### config.mk
export PLATFORM = asap7
export DESIGN_NAME = wb_squash_regs
export DESIGN_NICKNAME = d
export VERILOG_FILES = /design/src/rtl/squash_regs_pkg.sv /design/src/rtl/squash_event_capture.sv /design/src/rtl/wb_squash_regs.sv
export SDC_FILE = /design/constraint.sdc
export NUM_CORES = 1
export LEC_CHECK = 0
export ABC_AREA = 0
export BUFFER_PORTS_ARGS = -buffer_cell BUFx2_ASAP7_75t_R
export CELL_PAD_IN_SITES_DETAIL_PLACEMENT = 0
export CELL_PAD_IN_SITES_GLOBAL_PLACEMENT = 1
export CORE_MARGIN = 1
export CORE_UTILIZATION = 43
export CORNER = TC
export CTS_CLUSTER_SIZE = 25
export DETAILED_ROUTE_END_ITERATION = 16
export GPL_ROUTABILITY_DRIVEN = 0
export PLACE_DENSITY_LB_ADDON = 0.1
export REMOVE_ABC_BUFFERS = 1
export SLEW_MARGIN = 20
export SYNTH_ARGS = -nofsm -noshare
export SYNTH_HDL_FRONTEND = slang
export SYNTH_SLANG_ARGS = --single-unit
### constraint.sdc
# times in ps, capacitances in fF
create_clock -name wb_clk_i -period 405 [get_ports wb_clk_i]
set_clock_uncertainty 20 [all_clocks]
set_input_delay 20.25 -clock wb_clk_i [delete_from_list [all_inputs] [get_ports wb_clk_i]]
set_output_delay 20.25 -clock wb_clk_i [all_outputs]
set_load 5 [all_outputs]
### src/rtl/squash_regs_pkg.sv
// Register map and bit positions for the solo-squash control/status window.
package squash_regs_pkg;
    localparam int WIN_BITS = 6;   // 64-byte window

    localparam logic [3:0] REG_ID      = 4'h0;
    localparam logic [3:0] REG_CTRL    = 4'h1;
    localparam logic [3:0] REG_STATUS  = 4'h2;
    localparam logic [3:0] REG_FRAME   = 4'h3;
    localparam logic [3:0] REG_SCRATCH = 4'h4;

    localparam int CTRL_ENABLE   = 0;
    localparam int CTRL_SOFT_RST = 1;
    localparam int CTRL_IRQ_EN   = 2;

    localparam int STAT_FRAME = 0;
    localparam int STAT_MISS  = 1;

    localparam logic [15:0] ID_MAGIC = 16'h5351;
endpackage

### src/rtl/squash_event_capture.sv
// Sticky frame/miss status bits and the free-running frame counter.
module squash_event_capture
    import squash_regs_pkg::*;
(
    input  logic        clk,
    input  logic        rst,
    input  logic        frame_tick,
    input  logic        miss_tick,
    input  logic        status_wr,
    input  logic [1:0]  status_clr,
    input  logic        count_clr,
    output logic [1:0]  status,
    output logic [31:0] frame_count
);
    logic [1:0] set;
    logic [1:0] clr;

    always_comb begin
        set = '0;
        set[STAT_FRAME] = frame_tick;
        set[STAT_MISS]  = miss_tick;
        clr = status_wr ? status_clr : 2'b00;
    end

    // Setting is applied after clearing so a coincident tick survives W1C,
    // while a counter clear swallows a coincident tick.
    always_ff @(posedge clk) begin
        if (rst) begin
            status      <= '0;
            frame_count <= '0;
        end else begin
            status <= (status & ~clr) | set;
            if (count_clr)
                frame_count <= '0;
            else if (frame_tick)
                frame_count <= frame_count + 32'd1;
        end
    end
endmodule

### src/rtl/wb_squash_regs.sv
// Wishbone classic register window for the solo-squash game: decode, ack,
// read mux, CTRL and SCRATCH; event capture lives in squash_event_capture.
module wb_squash_regs
    import squash_regs_pkg::*;
#(
    parameter logic [31:0] BASE_ADDR  = 32'h3000_0000,
    parameter logic [7:0]  PROJECT_ID = 8'd1
) (
    input  logic        wb_clk_i,
    input  logic        wb_rst_i,
    input  logic        wbs_cyc_i,
    input  logic        wbs_stb_i,
    input  logic        wbs_we_i,
    input  logic [3:0]  wbs_sel_i,
    input  logic [31:0] wbs_adr_i,
    input  logic [31:0] wbs_dat_i,
    output logic        wbs_ack_o,
    output logic [31:0] wbs_dat_o,
    input  logic        active,
    input  logic        frame_tick,
    input  logic        miss_tick,
    output logic        game_enable,
    output logic        game_soft_reset,
    output logic        irq
);
    logic [3:0]  idx;
    logic        hit;
    logic        take;
    logic        wr;
    logic        ctrl_wr;
    logic        status_wr;
    logic        count_clr;
    logic        scratch_wr;
    logic        irq_en;
    logic [31:0] scratch;
    logic [1:0]  status;
    logic [31:0] frame_count;
    logic [31:0] rdata;
    logic        unused_adr;

    assign unused_adr = ^wbs_adr_i[1:0];
    assign idx  = wbs_adr_i[5:2];
    assign hit  = wbs_cyc_i & wbs_stb_i & active &
                  (wbs_adr_i[31:WIN_BITS] == BASE_ADDR[31:WIN_BITS]);
    // Ignoring the hit while ack is high yields one ack per two cycles.
    assign take = hit & ~wbs_ack_o;
    assign wr   = take & wbs_we_i;

    assign ctrl_wr    = wr & (idx == REG_CTRL)   & wbs_sel_i[0];
    assign status_wr  = wr & (idx == REG_STATUS) & wbs_sel_i[0];
    assign count_clr  = wr & (idx == REG_FRAME);
    assign scratch_wr = wr & (idx == REG_SCRATCH);

    squash_event_capture u_events (
        .clk         (wb_clk_i),
        .rst         (wb_rst_i),
        .frame_tick  (frame_tick),
        .miss_tick   (miss_tick),
        .status_wr   (status_wr),
        .status_clr  (wbs_dat_i[1:0]),
        .count_clr   (count_clr),
        .status      (status),
        .frame_count (frame_count)
    );

    always_comb begin
        rdata = '0;
        case (idx)
            REG_ID:      rdata = {ID_MAGIC, 8'h00, PROJECT_ID};
            REG_CTRL: begin
                rdata[CTRL_ENABLE] = game_enable;
                rdata[CTRL_IRQ_EN] = irq_en;
            end
            REG_STATUS:  rdata[1:0] = status;
            REG_FRAME:   rdata = frame_count;
            REG_SCRATCH: rdata = scratch;
            default:     rdata = '0;
        endcase
    end

    always_ff @(posedge wb_clk_i) begin
        if (wb_rst_i) begin
            wbs_ack_o       <= 1'b0;
            wbs_dat_o       <= '0;
            game_enable     <= 1'b0;
            irq_en          <= 1'b0;
            game_soft_reset <= 1'b0;
            scratch         <= '0;
        end else begin
            wbs_ack_o       <= take;
            wbs_dat_o       <= take ? rdata : 32'd0;
            game_soft_reset <= ctrl_wr & wbs_dat_i[CTRL_SOFT_RST];
            if (ctrl_wr) begin
                game_enable <= wbs_dat_i[CTRL_ENABLE];
                irq_en      <= wbs_dat_i[CTRL_IRQ_EN];
            end
            for (int b = 0; b < 4; b++)
                if (scratch_wr && wbs_sel_i[b])
                    scratch[8*b +: 8] <= wbs_dat_i[8*b +: 8];
        end
    end

    assign irq = irq_en & (|status);
endmodule

==> results of run 1 <==
==> worst max-delay path, cell delays in order (launching register included) <==
cell	delay, ps
DFFHQNx1	71
OR3x1	44
OR4x1	78
OR4x1	70
XOR2x2	43
AND2x2	19
==> sequential cells by signal, summed over array words and instances (netlist names) <==
signal and count:
game_enable 1, game_soft_reset 1, irq_en 1, scratch 32
u_events.frame_count 32, u_events.status 2, wbs_ack_o 1, wbs_dat_o 32
==> logic make-up after synthesis <==
kind of cell / after synthesis
and+or+nand+nor: 228
buffers and inverters: 124
DFF: 102
AOI/OAI and AO/OA: 100
xor gates and xnor gates: 11
==> layout by cell type (no fill, tap or decap), types with 2 or more instances in the layout <==
cell and instances:
OA21x2 14, AOI211x1 3, INVx1 86, OAI21x1 34, BUFx10 2, BUFx2 223
XOR2x2 10, DFFHQNx1 102, OAI22x1 22, OA222x2 2, AO21x1 8, OR5x2 2
AND3x1 19, OA211x2 14, NOR3x1 4, BUFx3 9, OR3x1 55, OR5x1 5
NAND2x1 13, OR2x2 41, OR4x1 33, BUFx4 9, AND2x2 37, NOR2x1 16
==> power by group through the flow <==
stage / sequential (W) / clock (W) / combinational, W
finish: 0.000298 / 0.000166 / 0.0000513
global route: 0.000298 / 0.000176 / 0.0000538
floorplan: 0.000311 / 0 / 0.0000155
global placement: 0.000311 / 0 / 0.0000344
detailed placement: 0.000311 / 0 / 0.0000348
CTS: 0.000298 / 0.000168 / 0.0000508
==> path summary, 6_finish.rpt <==
check	slack (ps)	depth (start not counted)	to	startpoint
max	43	5	u_events.frame_count[28]$_SDFFE_PP0P_	u_events.frame_count[7]$_SDFFE_PP0P_
min	4	5	wbs_dat_o[24]$_SDFF_PP0_	wbs_adr_i[4]
max reg2reg	43	5	u_events.frame_count[28]$_SDFFE_PP0P_	u_events.frame_count[7]$_SDFFE_PP0P_
min reg2reg	44	2	wbs_dat_o[15]$_SDFF_PP0_	scratch[15]$_SDFFE_PP0P_
==> layer usage <==
metal	up-vias	share of wire	wire (µm)	track usage
M1	2301	-	-	-
M2	2945	0.39	611	0.1818
M3	271	0.49	754	0.1749
M4	96	0.055	86	0.02053
M5	0	0.063	98	0.04291
M6	0	0	0	0
M7	-	0	0	0
==> cell type report <==
cell class              count  area (µm²)
clock inverters             2      0.1750
repair buffers            230       16.90
clock buffers              13       1.473
multi-input cells         339       35.01
well taps                  94       2.741
flip-flops and latches    102       29.74
fillers                   903       73.29
inverters                  86       3.762
==> metrics by stage <==
| step | setup WS, ps | area [µm²] | hold slack, ps |
|---|---|---|---|
| 5_1_grt | 35.39 | 89.80 | 1.449 |
| 6_report | 42.58 | 89.80 | 4.335 |
| 3_3_place_gp | 48.89 | 79.99 | 28.22 |
| 2_1_floorplan | -18.78 | 68.51 | 10.37 |
| 4_1_cts | 47.32 | 89.65 | 0.1766 |
| 3_5_place_dp | 48.36 | 79.99 | 28.91 |
==> timing repair <==
action | in CTS | in global routing
hold buffers | 110 | 2
setup endpoints to repair | 0 | 0
setup buffers | 0 | 0
hold endpoints to repair | 51 | 3
==> flow_metrics.py, run 1 <==
metrics = {
    "timing": {
        "period_minus_slack_ps": 362.4,
        "finalSetupTns_ps": 0,
        "rsz0062_at_grt": "no",
        "fmax_mhz": 2759,
        "fin_crit_sh": 0.8949,
        "finalSetupViolations": 0,
        "drv_slew": 0,
        "worst_pin_slew_ps": 139.3,
        "hold_violations": 0,
        "relSlewSlack": 0.5647,
    },
    "power": {
        "p_leak_nw": 83.32,
        "cellPowerDensity_nw_per_um2": 5737,
        "ir_drop_mv": 1.626,
        "p_total_w": 0.0005152,
        "swShare": 0.2346,
        "combPwrFrac": 0.100,
        "power.switching_w": 0.0001208,
        "clkPwrFrac": 0.322,
        "pwr-share-seq": 0.579,
        "p_int_w": 0.0003942,
    },
    "drt": {
        "dr.first_iter.drc_count": 133,
        "drt-wirelength-per-cell_um": 1.790,
        "vias": 5613,
        "avgViaCountPerCell": 6.482,
        "drcViolationCount": 0,
        "wirelength_um": 1550,
        "antenna_left": 0,
        "first_pass_iters": 4,
    },
    "synthesis": {
        "ys_seq_area_frac": 0.4152,
        "synth_compound_area_frac": 0.1706,
        "avgSynthCellArea_um2": 0.1268,
        "synthArstFlopShare": 0,
        "synth_area_um2": 71.63,
        "synthMostInstantiatedCell": "DFFHQNx1",
        "synth_common_cells": "DFFHQNx1 (102), INVx1 (86), OR3x1 (55), OR2x2 (41), AND2x2 (37)",
        "ys.flop_type": "DFFHQNx1",
        "ys_ff_latch": 102,
        "synthDistinctLibCells": 32,
        "synth_top_area_frac": 0.4152,
        "syn_inst": 565,
        "synth_fa_ha_area_frac": 0,
        "synth_top_cell_by_area": "DFFHQNx1",
        "synth_comb_area_leader": "simple AND/OR/NAND/NOR gates",
        "synth_area_leaders": "DFFHQNx1 (42%), OR3x1 (6.7%), OAI21x1 (5.5%), INVx1 (5.3%), OR2x2 (5.0%)",
        "yosys_warnings": 1,
        "synthXorXnorAreaFrac": 0.02463,
        "synth_simple_gate_area_share": 0.2935,
    },
    "global_route": {
        "grt_pass1_wl_um": 2490,
        "grt_pass1_vias": 5570,
        "track_usage": 0.08606,
        "grt_start_max_net_pins": 33,
        "grt.overflow.total": 0,
    },
    "critical_path": {
        "critPathMaxFanout": 14,
        "arrival_ps": 397,
        "start_kind": "register",
        "end_kind": "register",
        "worst-setup-path-type": "reg -> reg",
        "required_ps": 439,
    },
    "placement": {
        "portBuffers": 109,
        "place_hpwl_um": 1079,
        "dp_cells": 739,
    },
    "floorplan": {
        "io_pins": 112,
        "dieHeight_um": 14.91,
        "coreArea_um2": 163.1,
        "num_rows": 47,
        "dieArea_um2": 222.2,
        "start_util": 0.4392,
        "die_w_um": 14.91,
    },
    "status": {
        "outcome": "completed",
    },
    "clocking": {
        "clockBufferDepth": 2,
        "post_cts_resized": 0,
        "clock-sinks": 102,
        "clkTransAtPathRegs_ps": 29,
        "htree_levels": 3,
        "insertion_delay_ps": 67,
        "numCtsBuffers": 9,
        "cts_tree": "built",
        "clock-root-buffer": "BUFx4",
    },
    "finish": {
        "antenna_cells": 0,
        "layout.nets": 844,
        "final_cells": 866,
        "drive_above_1_share": 0.4767,
        "syn_to_final_growth_pct": 25.36,
        "utilization": 0.5506,
    },
    "job": {
        "cap_viol_max_count": 0,
    },
    "hold_path": {
        "hold_class": "in -> reg",
    },
}
Power figures use the tool's default switching activity.
==> run 2, diff against run 1 <==
==> constraint.sdc (replaced) <==
# times in ps, capacitances in fF
create_clock -name wb_clk_i -period 340 [get_ports wb_clk_i]
set_clock_uncertainty 20 [all_clocks]
set_input_delay 17 -clock wb_clk_i [delete_from_list [all_inputs] [get_ports wb_clk_i]]
set_output_delay 17 -clock wb_clk_i [all_outputs]
set_load 5 [all_outputs]
==> run 2 against run 1 <==
  * Register-to-register slack got worse by 28 ps
  * Hold slack got worse by 0.86 ps
  * First-iteration DRC count decreased by 35%
  * Power increased by 19%
  * Sequential share of layout area decreased by 0.87 points
  * Global-route usage increased by 0.17 points
  * Critical path depth increased by 1
  * Fmax increased by 11%
  * Via count increased by 2.1%
  * Count of clock-buffer cells in the layout increased by 1
  * Wire length increased by 2.8%
  * Critical path type unchanged
==> flow_metrics.py, run 2 (synthesis results as in run 1) <==
metrics = {
    "timing": {
        "worst_pin_slew_ps": 120.0,
        "drv_slew": 0,
        "rsz0062_at_grt": "no",
        "hold_violations": 0,
        "finalSetupViolations": 0,
        "relSlewSlack": 0.6251,
        "fmax_mhz": 3076,
        "finalSetupTns_ps": 0,
        "period_minus_slack_ps": 325.1,
        "fin_crit_sh": 0.9560,
    },
    "finish": {
        "design_area_um2": 92.22,
        "syn_to_final_growth_pct": 28.74,
        "final_cell_mix": "BUFx2 (232), DFFHQNx1 (102), INVx1 (86), OR3x1 (55), OR2x2 (41)",
        "final_common_cell": "BUFx2",
        "layout.nets": 873,
        "multiInputGateArea_um2": 35.02,
        "drive_above_1_share": 0.4963,
        "final_cells": 894,
        "antenna_cells": 0,
        "regArea_um2": 29.74,
        "reg_top3": "scratch: 32 flops, u_events.frame_count: 32 flops, wbs_dat_o: 32 flops",
        "final.fill_count": 911,
    },
    "critical_path": {
        "reg2reg_from": "u_events.frame_count[7]$_SDFFE_PP0P_",
        "start_kind": "register",
        "r2r_slack_ps": 15,
        "critPathMaxFanout": 11,
        "arrival_ps": 359,
        "required_ps": 374,
        "end_kind": "register",
        "r2r_end": "u_events.frame_count[15]$_SDFFE_PP0P_",
        "r2r_cells": 6,
        "worst-setup-path-type": "reg -> reg",
    },
    "clocking": {
        "insertion_delay_ps": 66,
        "cts_tree": "built",
        "cts_setup_buffers": 0,
        "clockBufferDepth": 2,
        "numCtsBuffers": 9,
        "htree_levels": 3,
        "clkTransAtPathRegs_ps": 29,
        "clock-sinks": 102,
        "clock-root-buffer": "BUFx4",
    },
    "floorplan": {
        "dieHeight_um": 14.91,
        "io_pins": 112,
        "start_util": 0.4392,
        "coreArea_um2": 163.1,
        "die_w_um": 14.91,
        "dieArea_um2": 222.2,
        "num_rows": 47,
    },
    "drt": {
        "avgViaCountPerCell": 6.409,
        "dr.first_iter.drc_count": 87,
        "first_pass_iters": 4,
        "wirelength_um": 1593,
        "antenna_left": 0,
        "vias": 5730,
        "drt-wirelength-per-cell_um": 1.782,
        "drcViolationCount": 0,
    },
    "placement": {
        "portBuffers": 109,
        "dp_cells": 759,
        "place_area_um2": 81.79,
        "place_hpwl_um": 1111,
    },
    "hold_path": {
        "holdPathEnd": "wbs_dat_o[0]$_SDFF_PP0_",
        "hold_path.startpoint": "wbs_adr_i[5]",
        "hold_class": "in -> reg",
        "whs_path_depth": 5,
    },
    "global_route": {
        "grt.overflow.total": 0,
        "grt_start_max_net_pins": 33,
        "grt_pass1_wl_um": 2549,
        "grt_pass1_vias": 5688,
        "track_usage": 0.08774,
    },
    "power": {
        "ir_drop_mv": 2.258,
        "p_leak_nw": 88.66,
        "cellPowerDensity_nw_per_um2": 6650,
        "p_total_w": 0.0006133,
    },
    "status": {
        "outcome": "completed",
    },
    "job": {
        "cap_viol_max_count": 0,
    },
}
-- run 2: cell types whose count changed in the layout (fill, tap and decap cells not counted), sizes merged --
cell  delta
BUF     +30
INV      -2
-- run 2: what timing repair did --
| item | in CTS | in global routing |
|---|---|---|
| resized for setup | 0 | 1 |
| setup endpoints to repair | 0 | 1 |
| hold endpoints to repair | 52 | 0 |
| hold buffers | 121 | 0 |
-- run 2: worst max path at each step --
stage	from	endpoint	slack, ps	cells after the start
3_5_place_dp	u_events.frame_count[8]$_SDFFE_PP0P_	u_events.frame_count[15]$_SDFFE_PP0P_	7	6
3_3_place_gp	u_events.frame_count[8]$_SDFFE_PP0P_	u_events.frame_count[15]$_SDFFE_PP0P_	9	6
4_1_cts	u_events.frame_count[7]$_SDFFE_PP0P_	u_events.frame_count[15]$_SDFFE_PP0P_	6	6
5_1_grt	u_events.frame_count[8]$_SDFFE_PP0P_	u_events.frame_count[15]$_SDFFE_PP0P_	5	6
2_1_floorplan	wbs_adr_i[5]	wbs_dat_o[10]$_SDFF_PP0_	-81	4
6_report	u_events.frame_count[7]$_SDFFE_PP0P_	u_events.frame_count[15]$_SDFFE_PP0P_	15	6
-- run 2: report_power, final --
part	leakage (nW)	internal, W	switching (W)
clock network	1.96	0.0000837	0.000112
logic	64.4	0.0000357	0.0000274
registers	22.3	0.000354	0.000000770
-- run 2: critical path, cell delays in order (launching register included) --
cell and delay [ps]:
DFFHQNx1 57, OR3x1 41, OR4x2 66, BUFx3 32
OR4x1 41, XOR2x2 36, AND2x2 19
-- run 2: cell type report --
cell class                      count  share of cell area
Sequential cell                   102              0.3225
Tap cell                           94             0.02972
Clock buffer                       14             0.01723
Timing Repair Buffer              259              0.2100
Inverter                           86             0.04079
Multi-Input combinational cell    339              0.3798
-- run 2: routing by layer --
layer / wire length, µm / track usage / up-vias
M1: - / - / 2358
M2: 624 / 0.1861 / 3013
M3: 781 / 0.1787 / 268
M4: 93 / 0.02053 / 91
M5: 93 / 0.04255 / 0
M6: 0 / 0 / 0
M7: 0 / 0 / -
-- run 2: through the flow --
stage          hold WS (ps)    util  setup slack (ps)
6_report              3.475  0.5654             14.95
5_1_grt               1.381  0.5654             5.176
4_1_cts              0.9882  0.5654             5.836
3_5_place_dp          25.58  0.5015             6.676
3_3_place_gp          25.01  0.5015             8.766
2_1_floorplan         7.123       -            -80.53
